===== config.mk =====
export PLATFORM = asap7
export DESIGN_NAME = ttl_updown_counter_n
export DESIGN_NICKNAME = d
export VERILOG_FILES = /design/src/rtl/ttl_counter_pkg.sv /design/src/rtl/ttl_counter_next.sv /design/src/rtl/ttl_updown_counter_n.sv
export SDC_FILE = /design/constraint.sdc
export NUM_CORES = 1
export LEC_CHECK = 0
export BUFFER_PORTS_ARGS = -buffer_cell BUFx2_ASAP7_75t_R
export CAP_MARGIN = 20
export CORE_UTILIZATION = 31
export CORNER = TC
export CTS_BUF_LIST = BUFx2_ASAP7_75t_R BUFx4_ASAP7_75t_R BUFx8_ASAP7_75t_R
export DETAILED_ROUTE_END_ITERATION = 16
export GPL_ROUTABILITY_DRIVEN = 0
export GPL_TIMING_DRIVEN = 0
export PLACE_DENSITY = 0.51
export REMOVE_ABC_BUFFERS = 1
export SLEW_MARGIN = 25
export SYNTH_ARGS = -nofsm -noshare
export SYNTH_HDL_FRONTEND = slang
export SYNTH_SLANG_ARGS = --single-unit

===== constraint.sdc =====
# times in ps, capacitances in fF
create_clock -name clock -period 490 [get_ports clock]
set_clock_uncertainty 15 [all_clocks]
set_input_delay 98 -clock clock [delete_from_list [all_inputs] [get_ports clock]]
set_output_delay 98 -clock clock [all_outputs]
set_load 5 [all_outputs]

===== src/rtl/ttl_counter_pkg.sv =====
// Shared definitions for the ttl_updown_counter_n family: direction constants,
// the per-edge action encoding and the saturating parallel-load helper.
package ttl_counter_pkg;

    localparam logic DIR_UP   = 1'b1;
    localparam logic DIR_DOWN = 1'b0;

    typedef enum logic [1:0] {
        CNT_CLR  = 2'd0,
        CNT_LOAD = 2'd1,
        CNT_STEP = 2'd2,
        CNT_HOLD = 2'd3
    } cnt_action_e;

    // Operands are zero-extended to 33 bits so any WIDTH up to 32 fits, including MODULUS==2**32.
    function automatic logic [32:0] sat_load(input logic [32:0] d_val, input logic [32:0] modulus);
        logic [32:0] max_val;
        max_val = modulus - 33'd1;
        if (d_val <= max_val) begin
            return d_val;
        end else begin
            return max_val;
        end
    endfunction

endpackage


===== src/rtl/ttl_counter_next.sv =====
// Combinational next-step value and wrap flag for the modulo up/down counter.
module ttl_counter_next
    import ttl_counter_pkg::*;
#(
    parameter int              WIDTH   = 4,
    parameter longint unsigned MODULUS = 64'd1 << WIDTH
) (
    input  logic [WIDTH-1:0] q,
    input  logic             up,
    output logic [WIDTH-1:0] q_step,
    output logic             wrap
);

    localparam logic [WIDTH:0] MOD_MAX  = (WIDTH+1)'(MODULUS - 64'd1);
    localparam logic [WIDTH:0] STEP_ONE = (WIDTH+1)'(1);

    logic [WIDTH:0] q_ext_s;
    logic [WIDTH:0] step_s;
    logic           step_unused_s;

    // Step one position in the selected direction, wrapping inside 0..MODULUS-1.
    always_comb begin
        q_ext_s = {1'b0, q};
        step_s  = q_ext_s;
        wrap    = 1'b0;
        if (up == DIR_UP) begin
            if (q_ext_s == MOD_MAX) begin
                step_s = '0;
                wrap   = 1'b1;
            end else begin
                step_s = q_ext_s + STEP_ONE;
                wrap   = 1'b0;
            end
        end else begin
            if (q_ext_s == '0) begin
                step_s = MOD_MAX;
                wrap   = 1'b1;
            end else begin
                step_s = q_ext_s - STEP_ONE;
                wrap   = 1'b0;
            end
        end
    end

    assign q_step        = step_s[WIDTH-1:0];
    assign step_unused_s = step_s[WIDTH];

endmodule


===== src/rtl/ttl_updown_counter_n.sv =====
// Parametrised synchronous modulo up/down counter with saturating load and cascade carry.
// Optional compare/match output enabled by defining TTL_COUNTER_MATCH_EN.
module ttl_updown_counter_n
    import ttl_counter_pkg::*;
#(
    parameter int              WIDTH   = 4,
    parameter longint unsigned MODULUS = 64'd1 << WIDTH
) (
    input  logic             clock,
    input  logic             clr,
    input  logic             load,
    input  logic             ent,
    input  logic             enp,
    input  logic             up,
    input  logic [WIDTH-1:0] d,
`ifdef TTL_COUNTER_MATCH_EN
    input  logic [WIDTH-1:0] cmp,
    output logic             match,
`endif
    output logic [WIDTH-1:0] q,
    output logic             rco,
    output logic             tc_pulse
);

    if (WIDTH < 1 || WIDTH > 32) begin : g_bad_width
        $error("ttl_updown_counter_n: WIDTH must be in 1..32");
    end
    if (MODULUS < 64'd2 || MODULUS > (64'd1 << WIDTH)) begin : g_bad_modulus
        $error("ttl_updown_counter_n: MODULUS must be in 2..2**WIDTH");
    end

    logic [WIDTH-1:0] q_q, q_d;
    logic             tc_pulse_q, tc_pulse_d;
    logic [WIDTH-1:0] q_step_s;
    logic             term_s;
    cnt_action_e      action_s;
    logic [32:0]      d_ext_s;
    logic [32:0]      sat_full_s;
    logic [WIDTH-1:0] load_val_s;
    logic             sat_unused_s;

    ttl_counter_next #(
        .WIDTH   (WIDTH),
        .MODULUS (MODULUS)
    ) u_next (
        .q      (q_q),
        .up     (up),
        .q_step (q_step_s),
        .wrap   (term_s)
    );

    // Out-of-range load values clamp to MODULUS-1 so q never leaves its range.
    always_comb begin
        d_ext_s      = {{(33-WIDTH){1'b0}}, d};
        sat_full_s   = sat_load(d_ext_s, 33'(MODULUS));
        load_val_s   = sat_full_s[WIDTH-1:0];
        sat_unused_s = ^sat_full_s[32:WIDTH];
    end

    // Edge priority: clear, then active-low load, then count, then hold.
    always_comb begin
        if (clr) begin
            action_s = CNT_CLR;
        end else if (!load) begin
            action_s = CNT_LOAD;
        end else if (ent && enp) begin
            action_s = CNT_STEP;
        end else begin
            action_s = CNT_HOLD;
        end
    end

    // Next count and wrap pulse for the selected action.
    always_comb begin
        q_d        = q_q;
        tc_pulse_d = 1'b0;
        case (action_s)
            CNT_CLR: begin
                q_d        = '0;
                tc_pulse_d = 1'b0;
            end
            CNT_LOAD: begin
                q_d        = load_val_s;
                tc_pulse_d = 1'b0;
            end
            CNT_STEP: begin
                q_d        = q_step_s;
                tc_pulse_d = term_s;
            end
            CNT_HOLD: begin
                q_d        = q_q;
                tc_pulse_d = 1'b0;
            end
            default: begin
                q_d        = q_q;
                tc_pulse_d = 1'b0;
            end
        endcase
    end

    // Count and pulse registers with synchronous clear.
    always_ff @(posedge clock) begin
        if (clr) begin
            q_q        <= '0;
            tc_pulse_q <= 1'b0;
        end else begin
            q_q        <= q_d;
            tc_pulse_q <= tc_pulse_d;
        end
    end

`ifdef TTL_COUNTER_MATCH_EN
    logic match_q, match_d;

    // q_d is always in range, so a cmp at or above MODULUS can never match.
    always_comb begin
        match_d = (q_d == cmp);
    end

    // Match register compares against the value q takes at this edge.
    always_ff @(posedge clock) begin
        if (clr) begin
            match_q <= (cmp == '0);
        end else begin
            match_q <= match_d;
        end
    end

    assign match = match_q;
`endif

    assign q        = q_q;
    assign tc_pulse = tc_pulse_q;
    assign rco      = ent & term_s;

endmodule


# Word level (Yosys, flattened, before mapping)
# Cells that the tools add are included.
# word_totals
memories,0
in_bits,10
rom_bits,0
word_cells,24
latchBits,0
reg_bits,5
ramBits,0
output_inout_bits,6
# op_classes
reduce_logical,4
n_eq_ne,4
multipliers,0
div_mod_pow,0
bitwise,1
mux,11
addsub,2
magnitude_cmp,0
n_shift,0
# op_table
operator,count
$mux 4,3
$pmux 4 s3,1
$add 4x1->4 const B,1
$eq 2x2->1 const B,2
$eq 4x4->1 const B,1
$logic_not 4->1,1
$mux 1,4
$mux 2,2
$sub 4x1->4 const B,1
$reduce_or 3->1,1
$eq 2x1->1 const B,1
$logic_not 2->1,1
$pmux 1 s2,1
$and 1x1->1,1
$logic_and 1x1->1,1

# Logic depth before layout (Yosys ltp)
# Gate-level depths: netlist (run 1).
# depth
ltp_word,7
depth_mapped,5
mapped_depth_nobuf,4

# Hierarchy
# From an unflattened synthesis (run 1), not the netlist that was laid out.
# hier_totals
hier_cells,47
hier_area_um2,5.657
# modules_own_cells
module,area_per_inst_um2,n_inst,seq_area_each_um2,cells_per_inst
ttl_updown_counter_n,4.097,1,1.458,33
ttl_counter_next,1.560,1,0.000,14

# Worst setup path after synthesis (run 1)
# No wires, ideal clock.
# synth_path
path_kind,input to output
startpoint,in up
endpoint,out rco
required_ps,377.0
n_path_buf,0
path_stages,3
setup_slack_ps,195.0
t_arrival_ps,182.0
path_cell_list,INVx1 > AND5x1 > OA21x2
# synth_via
elab_chain_cells,2
# synth_lines
item,line_no,source
start: declaration,ttl_updown_counter_n.sv:14,"input logic up,"
$mux 1,ttl_counter_next.sv:26,if (up == DIR_UP) begin
$and 1x1->1,ttl_updown_counter_n.sv:134,assign rco = ent & term_s;
end: declaration,ttl_updown_counter_n.sv:21,"output logic rco,"
# Every way passes these cells.

# Worst setup path in the final report (run 1)
# Ends and elaborated chain as after synthesis.

==> impl_metrics.py, run 1 <==
metrics = {
    "grt": {
        "overflow": 0,
        "grt_use_total": 0.0430,
        "grt_max_degree": 8,
        "grt_pass1_wl_um": 217,
        "grt_pass1_vias": 509,
    },
    "pwr": {
        "p_seq_frac": 0.363,
        "powerDensity_mw_per_mm2": 5490,
        "p_switching_mw": 0.0146,
        "power.internal_mw": 0.0277,
        "vdd_drop_max_v": 0.00117,
        "sw_frac_of_total": 0.345,
        "p_leak_nw": 5.71,
        "clkPwrFrac": 0.320,
        "combPwrFrac": 0.317,
    },
    "timing": {
        "tightestPinTransition_ps": 101,
        "setup_viol": 0,
        "rsz0062_at_grt": "false",
        "finalCritPeriodShare": 0.701,
        "drv_slew": 0,
        "layout_min_cycle_time_ps": 343,
        "fin_tns_setup_ps": 0,
        "hold_viol": 0,
        "clock.fmax_mhz": 2910,
        "slew_headroom": 0.685,
    },
    "clocking": {
        "cts_buffers": 3,
        "clock_latency_ps": 36,
        "path_clk_slew_ps": 13,
        "cts_resized": 0,
        "root_buffer": "BUFx2",
        "postCtsSetupBuffers": 0,
        "holdBufCountCts": 0,
        "numClockSinks": 5,
        "clockBufferDepth": 2,
        "cts_tree": "done",
        "htreeDepth": 1,
    },
    "place": {
        "detailed_place_hpwl_um": 98,
        "io_buffers": 15,
        "place_area_um2": 7.42,
    },
    "route": {
        "wl_per_cell_um": 1.38,
        "drt_iter0_drc": 0,
        "vias": 522,
        "firstDrtPassIters": 1,
        "ant_nets": 0,
        "vias_per_cell": 5.61,
        "wl_um": 128,
        "drcViolationCount": 0,
    },
    "layout": {
        "drive_gt1_frac": 0.492,
        "nets": 74,
        "synthToLayoutAreaGrowth_pct": 34.3,
        "antenna_cells": 0,
        "final_area_um2": 7.71,
        "nFillCells": 123,
    },
    "critical_path": {
        "worstSetupPathType": "in2out",
        "worstPathArrival_ps": 230,
        "critPathLaunch": "up",
        "crit_top_cell": "BUFx2",
        "path_cells": "BUFx2 -> INVx1 -> AND5x1 -> OA21x2 -> BUFx2",
        "critPathCaptureType": "primary output",
        "worst-path-max-fanout": 5,
        "cp.required_ps": 377,
        "crit_path_top_delay_cell": "AND5x1",
        "cp-start-kind": "primary input",
        "crit_family": "buffers and inverters",
        "r2r_start": "q[0]",
        "cpPeakStageDelay_ps": 42,
        "crit_buf_inv": 3,
    },
    "synth": {
        "synth-seq-cells": 5,
        "netlist_area_um2": 5.75,
        "synth_cell_type_count": 24,
        "synth.yosys.seq_area_share": 0.254,
        "syn_avg_cell_area_um2": 0.125,
        "yosys_warnings": 1,
        "syn_inst": 46,
    },
    "floorplan": {
        "coreArea_um2": 17.3,
        "die_w_um": 6.30,
        "die_h_um": 6.30,
        "num_rows": 15,
        "ios": 16,
        "die_area_um2": 39.7,
        "initial_core_util": 0.333,
    },
    "run": {
        "drv_cap": 0,
    },
    "hold_path": {
        "worstHoldStart": "enp",
        "min_path_type": "in2reg",
    },
    "status": {
        "status": "completed",
    },
}
registers in the layout, indices dropped and copies added (netlist names):
| signal | cells |
|---|---|
| tc_pulse | 1 |
| q | 4 |
Yosys cell counts:
cell type  n  share of area
OR5x2      1          0.023
DFFHQNx1   5           0.25
OR3x2      1          0.018
AND4x1     2          0.036
NAND2x1    1          0.015
INVx2      4          0.041
AO21x1     2          0.030
OAI21x1    2          0.041
AOI211x1   2          0.061
NAND3x1    1          0.028
AO32x1     1          0.020
INVx4      1          0.015
XNOR2x2    1          0.028
BUFx6f     2          0.051
OR3x1      3          0.046
INVx1      3          0.023
OA21x2     1          0.018
XNOR2x1    1          0.030
NOR2x1     3          0.046
AND3x1     2          0.030
AOI22x1    1          0.025
AND5x1     3          0.061
AND4x2     1          0.020
OA211x2    2          0.041
power by group through the flow:
stage / clock, mW / sequential [mW] / combinational (mW)
global route: 0.0143 / 0.0154 / 0.0140
detailed placement: 0 / 0.0157 / 0.0134
finish: 0.0136 / 0.0154 / 0.0134
CTS: 0.0136 / 0.0154 / 0.0135
global placement: 0 / 0.0157 / 0.0134
floorplan: 0 / 0.0154 / 0.00942
final timing paths:
kind,to,slack [ps],cells past startpoint
max,rco,147,5
max reg2reg,q[3],258,4
min reg2reg,q[3],69,3
min,tc_pulse,69,2
kinds of logic (layout without fill, tap and decap cells):
family / Yosys count / count (layout) / synth area share
buffers and inverters: 10 / 27 / 0.129
AOI/OAI and AO/OA: 11 / 11 / 0.236
and+or+nand+nor: 18 / 18 / 0.322
DFF: 5 / 5 / 0.254
xor gates and xnor gates: 2 / 2 / 0.0584
area by class of cell:
| class | instances | area (um2) | area share |
|---|---|---|---|
| sequential | 5 | 1.46 | 0.189 |
| clock buffer | 4 | 0.292 | 0.0378 |
| timing repair buffer | 15 | 1.09 | 0.142 |
| inverter | 8 | 0.452 | 0.0586 |
| multi-input combinational | 31 | 3.54 | 0.459 |
| tap | 30 | 0.875 | 0.113 |
layer usage:
layer,track usage,wire length [um]
M2,0.0903,52
M3,0.0782,58
M4,0.0330,14
M5,0.0105,2
M6,0,0
M7,0,0
worst reg2reg max path: cells and delay by family, from the launching register on:
kind / cells / stage delay [ps]
simple gates: 4 / 126
flops: 1 / 78
cell usage in the layout, fill, tap and decap left out:
master    instances
NAND3x1           1
OA211x2           2
AND4x2            1
DFFHQNx1          5
OA21x2            1
INVx1             3
AND3x1            2
NOR2x1            3
OR3x2             1
AOI211x1          2
AND4x1            2
INVx4             1
AOI22x1           1
NAND2x1           1
AND5x1            3
AO21x1            2
XNOR2x2           1
XNOR2x1           1
AO32x1            1
INVx2             4
BUFx2            19
OAI21x1           2
OR3x1             3
OR5x2             1
metrics by stage:
stage | cells | util | setup slack, ps | power [mW] | hold slack (ps)
2_1_floorplan | 44 | - | 195 | 0.0248 | 62.4
3_3_place_gp | 89 | 0.430 | 147 | 0.0291 | 68.3
3_5_place_dp | 89 | 0.430 | 146 | 0.0291 | 67.6
4_1_cts | 93 | 0.446 | 146 | 0.0424 | 68.2
5_1_grt | 93 | 0.446 | 142 | 0.0437 | 67.9
6_report | 93 | 0.446 | 147 | 0.0423 | 68.6
Power figures use the tool's default switching activity.
==> run 2: changes to the inputs <==
--- a/config.mk
+++ b/config.mk
@@ -5,6 +5,7 @@
 export SDC_FILE = /design/constraint.sdc
 export NUM_CORES = 1
 export LEC_CHECK = 0
+export ABC_AREA = 1
 export BUFFER_PORTS_ARGS = -buffer_cell BUFx2_ASAP7_75t_R
 export CAP_MARGIN = 20
 export CORE_UTILIZATION = 31
==> constraint.sdc (replaced) <==
# times in ps, capacitances in fF
create_clock -name clock -period 290 [get_ports clock]
set_clock_uncertainty 15 [all_clocks]
set_input_delay 58 -clock clock [delete_from_list [all_inputs] [get_ports clock]]
set_output_delay 58 -clock clock [all_outputs]
set_load 5 [all_outputs]
==> impl_metrics.py, run 2 <==
metrics = {
    "floorplan": {
        "num_rows": 18,
        "ios": 16,
        "coreArea_um2": 23.9,
        "die_area_um2": 48.2,
        "die_w_um": 6.94,
        "die_h_um": 6.94,
        "initial_core_util": 0.317,
    },
    "layout": {
        "synthToLayoutAreaGrowth_pct": 38.3,
        "nFillCells": 156,
        "drive_gt1_frac": 0.584,
        "largest_reg_flops": 4,
        "layout_commonest_cell": "BUFx2",
        "antenna_cells": 0,
        "final_area_um2": 10.5,
        "final_cell_mix": "18 x BUFx2, 12 x INVx1, 9 x BUFx3",
        "nets": 100,
        "final_cell_count_no_fill": 125,
    },
    "grt": {
        "grt_use_total": 0.0369,
        "grt_max_degree": 8,
        "grt_pass1_wl_um": 221,
        "grt_pass1_vias": 567,
        "overflow": 0,
    },
    "hold_path": {
        "worstHoldEndpoint": "tc_pulse",
        "worstHoldStart": "enp",
        "hold_depth": 2,
        "min_path_type": "in2reg",
    },
    "route": {
        "wl_per_cell_um": 0.992,
        "vias_per_cell": 4.35,
        "drt_iter0_drc": 14,
        "drcViolationCount": 0,
        "vias": 544,
        "ant_nets": 0,
        "firstDrtPassIters": 2,
        "wl_um": 124,
    },
    "place": {
        "io_buffers": 15,
        "post-place-ws_ps": -19.6,
        "detailed_place_hpwl_um": 99.6,
        "place_area_um2": 8.98,
        "dpl.cell_count": 110,
    },
    "critical_path": {
        "r2r_end": "q[1]",
        "cp.required_ps": 217,
        "critPathCaptureType": "primary output",
        "r2r_start": "q[0]",
        "rrSetupSlack_ps": 58,
        "worst-path-max-fanout": 3,
        "r2r_cells": 7,
        "worstSetupPathType": "reg2out",
        "cp-start-kind": "flop",
        "worstPathArrival_ps": 216,
    },
    "synth": {
        "netlist_area_um2": 7.57,
        "yosys_warnings": 1,
        "synthSimpleGateAreaFrac": 0.247,
        "synth_area_leaders": "DFFHQNx1 19%, OAI21x1 11%, OA21x2 8.1%",
        "synth_top_area_frac": 0.193,
        "syn_inst": 62,
        "synth-seq-cells": 5,
        "async_reset_ff_frac": 0,
        "synth.yosys.seq_area_share": 0.193,
        "synth_comb_area_leader": "compound AO/OA/AOI/OAI gates",
        "syn_avg_cell_area_um2": 0.122,
        "synth_largest_area_cell": "DFFHQNx1",
        "synthAdderAreaFrac": 0,
        "yosysMostFrequentCell": "INVx1",
        "synth_compound_area_frac": 0.293,
        "synth_cell_type_count": 20,
        "synth_top_flop_cell": "DFFHQNx1",
        "synth_xor_area_frac": 0.0212,
        "synthTopCellsByCount": "12 x INVx1, 7 x OAI21x1, 6 x OA21x2, 5 x AO21x1, 5 x DFFHQNx1",
    },
    "clocking": {
        "cts_tree": "done",
        "holdBufCountCts": 0,
        "clock_latency_ps": 35,
        "numClockSinks": 5,
        "cts_buffers": 3,
        "path_clk_slew_ps": 12,
        "clockBufferDepth": 2,
        "htreeDepth": 1,
        "root_buffer": "BUFx2",
    },
    "timing": {
        "slew_headroom": 0.802,
        "clock.fmax_mhz": 3460,
        "hold_viol": 0,
        "tightestPinTransition_ps": 63.3,
        "rsz0062_at_grt": "true",
        "finalCritPeriodShare": 0.996,
        "layout_min_cycle_time_ps": 289,
        "setup_ws_ps": 1.02,
        "drv_slew": 0,
        "setup_viol": 0,
    },
    "pwr": {
        "powerDensity_mw_per_mm2": 7840,
        "p_leak_nw": 9.45,
        "vdd_drop_max_v": 0.00185,
    },
    "status": {
        "status": "completed",
    },
    "run": {
        "drv_cap": 0,
    },
}
==> run 2: cell types whose count changed after synthesis, sizes merged, moves of 4 or more <==
cell   before  now
OAI21       2    7
INV         8   15
OR3         4    0
OA21        1    6
==> run 2: critical path, stage by stage (launching register included) <==
cell and delay, ps:
DFFHQNx2 69, BUFx6f 25, NOR3x1 15, OAI21x1 14, NOR2x1 15, AND2x2 23, BUFx6f 18
==> run 2: power breakdown <==
| part | total [mW] | internal (mW) | switching (mW) |
|---|---|---|---|
| Sequential | 0.0244 | 0.0228 | 0.00161 |
| Clock | 0.0219 | 0.0138 | 0.00817 |
| Combinational | 0.0357 | 0.0172 | 0.0184 |
| Total | 0.0820 | 0.0538 | 0.0282 |
==> run 2: final cells by class <==
type,instances,area (um2),area share
Multi-Input combinational cell,38,4.24,0.405
Timing Repair Buffer,26,2.25,0.214
Sequential cell,5,1.50,0.143
Inverter,16,1.14,0.109
Tap cell,36,1.05,0.100
Clock buffer,4,0.292,0.0279
==> run 2: metrics by stage <==
stage	TNS, ps	utilization	hold slack [ps]	total power, mW
finish	0	0.438	27.2	0.0820
CTS	-1.28	0.431	26.8	0.0811
detailed placement	-19.6	0.376	66.0	0.0531
global route	-8.94	0.438	26.2	0.0853
global placement	-21.2	0.376	65.9	0.0531
floorplan	0	-	46.8	0.0467
==> run 2: cell families (layout without fill, tap and decap cells) <==
kind of cell | after synthesis | in the layout
flip-flops | 5 | 5
AND/OR/NAND/NOR | 16 | 16
AO/OA/AOI/OAI | 21 | 21
buffers and inverters | 19 | 46
XOR/XNOR | 1 | 1
==> run 2: how the worst max path moves through the flow <==
| stage | from | to | slack, ps |
|---|---|---|---|
| finish | q[1] | rco | 1 |
| global route | q[1] | rco | -9 |
| CTS | q[1] | rco | -1 |
| detailed placement | q[2] | rco | -20 |
| global placement | q[2] | rco | -21 |
| floorplan | q[2] | rco | 9 |
==> run 2: layer usage <==
| metal | wire, um | GRT usage | vias to the layer above |
|---|---|---|---|
| M1 | - | - | 246 |
| M7 | 0 | 0 | - |
| M4 | 9 | 0.0128 | 12 |
| M5 | 9 | 0.0330 | 0 |
| M6 | 0 | 0 | 0 |
| M3 | 54 | 0.0634 | 19 |
| M2 | 51 | 0.0745 | 267 |
==> run 2: repair_timing <==
item	CTS	global route
endpoints found under the setup margin	1	1
pin swaps	2	2
resized for setup	6	0
setup buffers	9	2
==> run 3: changes to the inputs <==
--- a/config.mk
+++ b/config.mk
@@ -5,16 +5,16 @@
 export SDC_FILE = /design/constraint.sdc
 export NUM_CORES = 1
 export LEC_CHECK = 0
-export ABC_AREA = 1
 export BUFFER_PORTS_ARGS = -buffer_cell BUFx2_ASAP7_75t_R
-export CAP_MARGIN = 20
-export CORE_UTILIZATION = 31
+export CELL_PAD_IN_SITES_DETAIL_PLACEMENT = 1
+export CELL_PAD_IN_SITES_GLOBAL_PLACEMENT = 2
+export CORE_UTILIZATION = 27
 export CORNER = TC
 export CTS_BUF_LIST = BUFx2_ASAP7_75t_R BUFx4_ASAP7_75t_R BUFx8_ASAP7_75t_R
 export DETAILED_ROUTE_END_ITERATION = 16
 export GPL_ROUTABILITY_DRIVEN = 0
 export GPL_TIMING_DRIVEN = 0
-export PLACE_DENSITY = 0.51
+export PLACE_DENSITY = 0.72
 export REMOVE_ABC_BUFFERS = 1
 export SLEW_MARGIN = 25
 export SYNTH_ARGS = -nofsm -noshare
==> impl_metrics.py, run 3 (synthesis gave the netlist of run 1 again) <==
metrics = {
    "status": {
        "status": "completed",
    },
    "pwr": {
        "powerDensity_mw_per_mm2": 9090,
        "power.internal_mw": 0.0488,
        "clkPwrFrac": 0.310,
        "sw_frac_of_total": 0.341,
        "p_leak_nw": 6.35,
        "vdd_drop_max_v": 0.00198,
        "p_switching_mw": 0.0252,
        "combPwrFrac": 0.350,
        "p_seq_frac": 0.340,
    },
    "layout": {
        "layout_commonest_cell": "BUFx2",
        "synthToLayoutAreaGrowth_pct": 41.9,
        "largest_reg_flops": 4,
        "nets": 78,
        "final_cell_count_no_fill": 99,
        "final_cell_mix": "19 x BUFx2, 4 x INVx2, 4 x BUFx3",
        "drive_gt1_frac": 0.552,
        "antenna_cells": 0,
    },
    "grt": {
        "grt_max_degree": 8,
        "grt_use_total": 0.0443,
        "overflow": 0,
        "grt_pass1_vias": 542,
        "grt_pass1_wl_um": 231,
    },
    "run": {
        "drv_cap": 0,
    },
    "timing": {
        "setup_viol": 0,
        "clock.fmax_mhz": 3580,
        "slew_headroom": 0.677,
        "fin_tns_setup_ps": 0,
        "tightestPinTransition_ps": 103,
        "setup_ws_ps": 10.7,
        "drv_slew": 0,
        "hold_viol": 0,
        "rsz0062_at_grt": "false",
        "finalCritPeriodShare": 0.963,
        "layout_min_cycle_time_ps": 279,
    },
    "route": {
        "wl_um": 137,
        "firstDrtPassIters": 2,
        "vias": 522,
        "drt_iter0_drc": 9,
        "vias_per_cell": 5.27,
        "ant_nets": 0,
        "wl_per_cell_um": 1.38,
        "drcViolationCount": 0,
    },
    "place": {
        "post-place-ws_ps": 25.8,
        "dpl.cell_count": 91,
        "detailed_place_hpwl_um": 105,
        "io_buffers": 15,
    },
    "critical_path": {
        "crit_buf_inv": 1,
        "rrSetupSlack_ps": 63,
        "cpPeakStageDelay_ps": 67,
        "crit_path_top_delay_cell": "DFFHQNx2",
        "cp-start-kind": "flop",
        "r2r_start": "q[1]",
        "worst-path-max-fanout": 4,
        "worstSetupPathType": "reg2out",
        "cp.required_ps": 217,
        "r2r_end": "q[1]",
        "crit_family": "flip-flops",
        "r2r_cells": 5,
        "critPathCaptureType": "primary output",
        "path_cells": "NOR2x1 -> AND4x1 -> OA21x2 -> BUFx2",
        "worstPathArrival_ps": 206,
    },
    "floorplan": {
        "die_area_um2": 43.7,
        "die_w_um": 6.61,
        "die_h_um": 6.61,
        "ios": 16,
        "num_rows": 16,
        "coreArea_um2": 19.6,
        "initial_core_util": 0.293,
    },
    "hold_path": {
        "min_path_type": "in2reg",
        "worstHoldEndpoint": "tc_pulse",
        "worstHoldStart": "enp",
        "hold_depth": 2,
    },
    "clocking": {
        "clockBufferDepth": 2,
        "holdBufCountCts": 0,
        "cts_tree": "done",
        "path_clk_slew_ps": 13,
        "htreeDepth": 1,
        "clock_latency_ps": 36,
        "cts_buffers": 3,
        "root_buffer": "BUFx2",
        "numClockSinks": 5,
    },
}
[run 3: cell count changes in the layout (fill, tap and decap cells not counted), sizes merged, moves of 4 or more]
cell | before | now
BUF | 30 | 23
OR3 | 0 | 4
OAI21 | 7 | 2
INV | 15 | 8
OA21 | 6 | 1
[run 3: worst max-delay path by stage]
stage	slack, ps	from	endpoint	cells past startpoint
floorplan	63	q[1]	rco	3
global placement	26	up	rco	5
detailed placement	26	up	rco	5
CTS	10	q[0]	rco	4
global route	3	q[0]	rco	4
finish	11	q[0]	rco	4
[run 3: what timing repair did]
action,4_1_cts,5_1_grt
endpoints found under the setup margin,1,0
endpoints found under the hold margin,0,0
setup buffers,4,0
resized for setup,2,0
[run 3: stage by stage]
stage | total power [mW] | instance area [um2] | hold WS (ps) | util
after floorplan | 0.0420 | 5.45 | 46.2 | -
after global placement | 0.0492 | 7.48 | 67.7 | 0.382
after detailed placement | 0.0492 | 7.48 | 67.8 | 0.382
after CTS | 0.0743 | 8.15 | 27.2 | 0.416
after global routing | 0.0771 | 8.15 | 25.3 | 0.416
final | 0.0740 | 8.15 | 27.8 | 0.416
[run 3: layout make-up]
class	instances	area, um2
clock buffer	4	0.292
multi-input combinational	31	3.54
inverter	8	0.452
tap	32	0.933
sequential	5	1.49
timing repair buffer	19	1.44
fill	141	11.4
[run 3: layer usage]
metal / up-vias / track usage / wire (um)
M7: - / 0 / 0
M6: 0 / 0 / 0
M5: 0 / 0.0181 / 3
M4: 5 / 0.0324 / 16
M3: 31 / 0.0711 / 57
M2: 276 / 0.0989 / 61
M1: 210 / - / -
[run 3: worst register-to-register path, stage delays in order (launching register included)]
cell and delay [ps]:
DFFHQNx2 67, BUFx3 29, XNOR2x2 32, XNOR2x1 21, AND3x1 25, OA211x2 26
[run 3: power groups by stage]
stage / clock [mW] / sequential (mW) / combinational (mW)
CTS: 0.0231 / 0.0251 / 0.0261
detailed placement: 0 / 0.0265 / 0.0227
floorplan: 0 / 0.0260 / 0.0159
global route: 0.0246 / 0.0253 / 0.0271
finish: 0.0229 / 0.0252 / 0.0259
global placement: 0 / 0.0265 / 0.0227
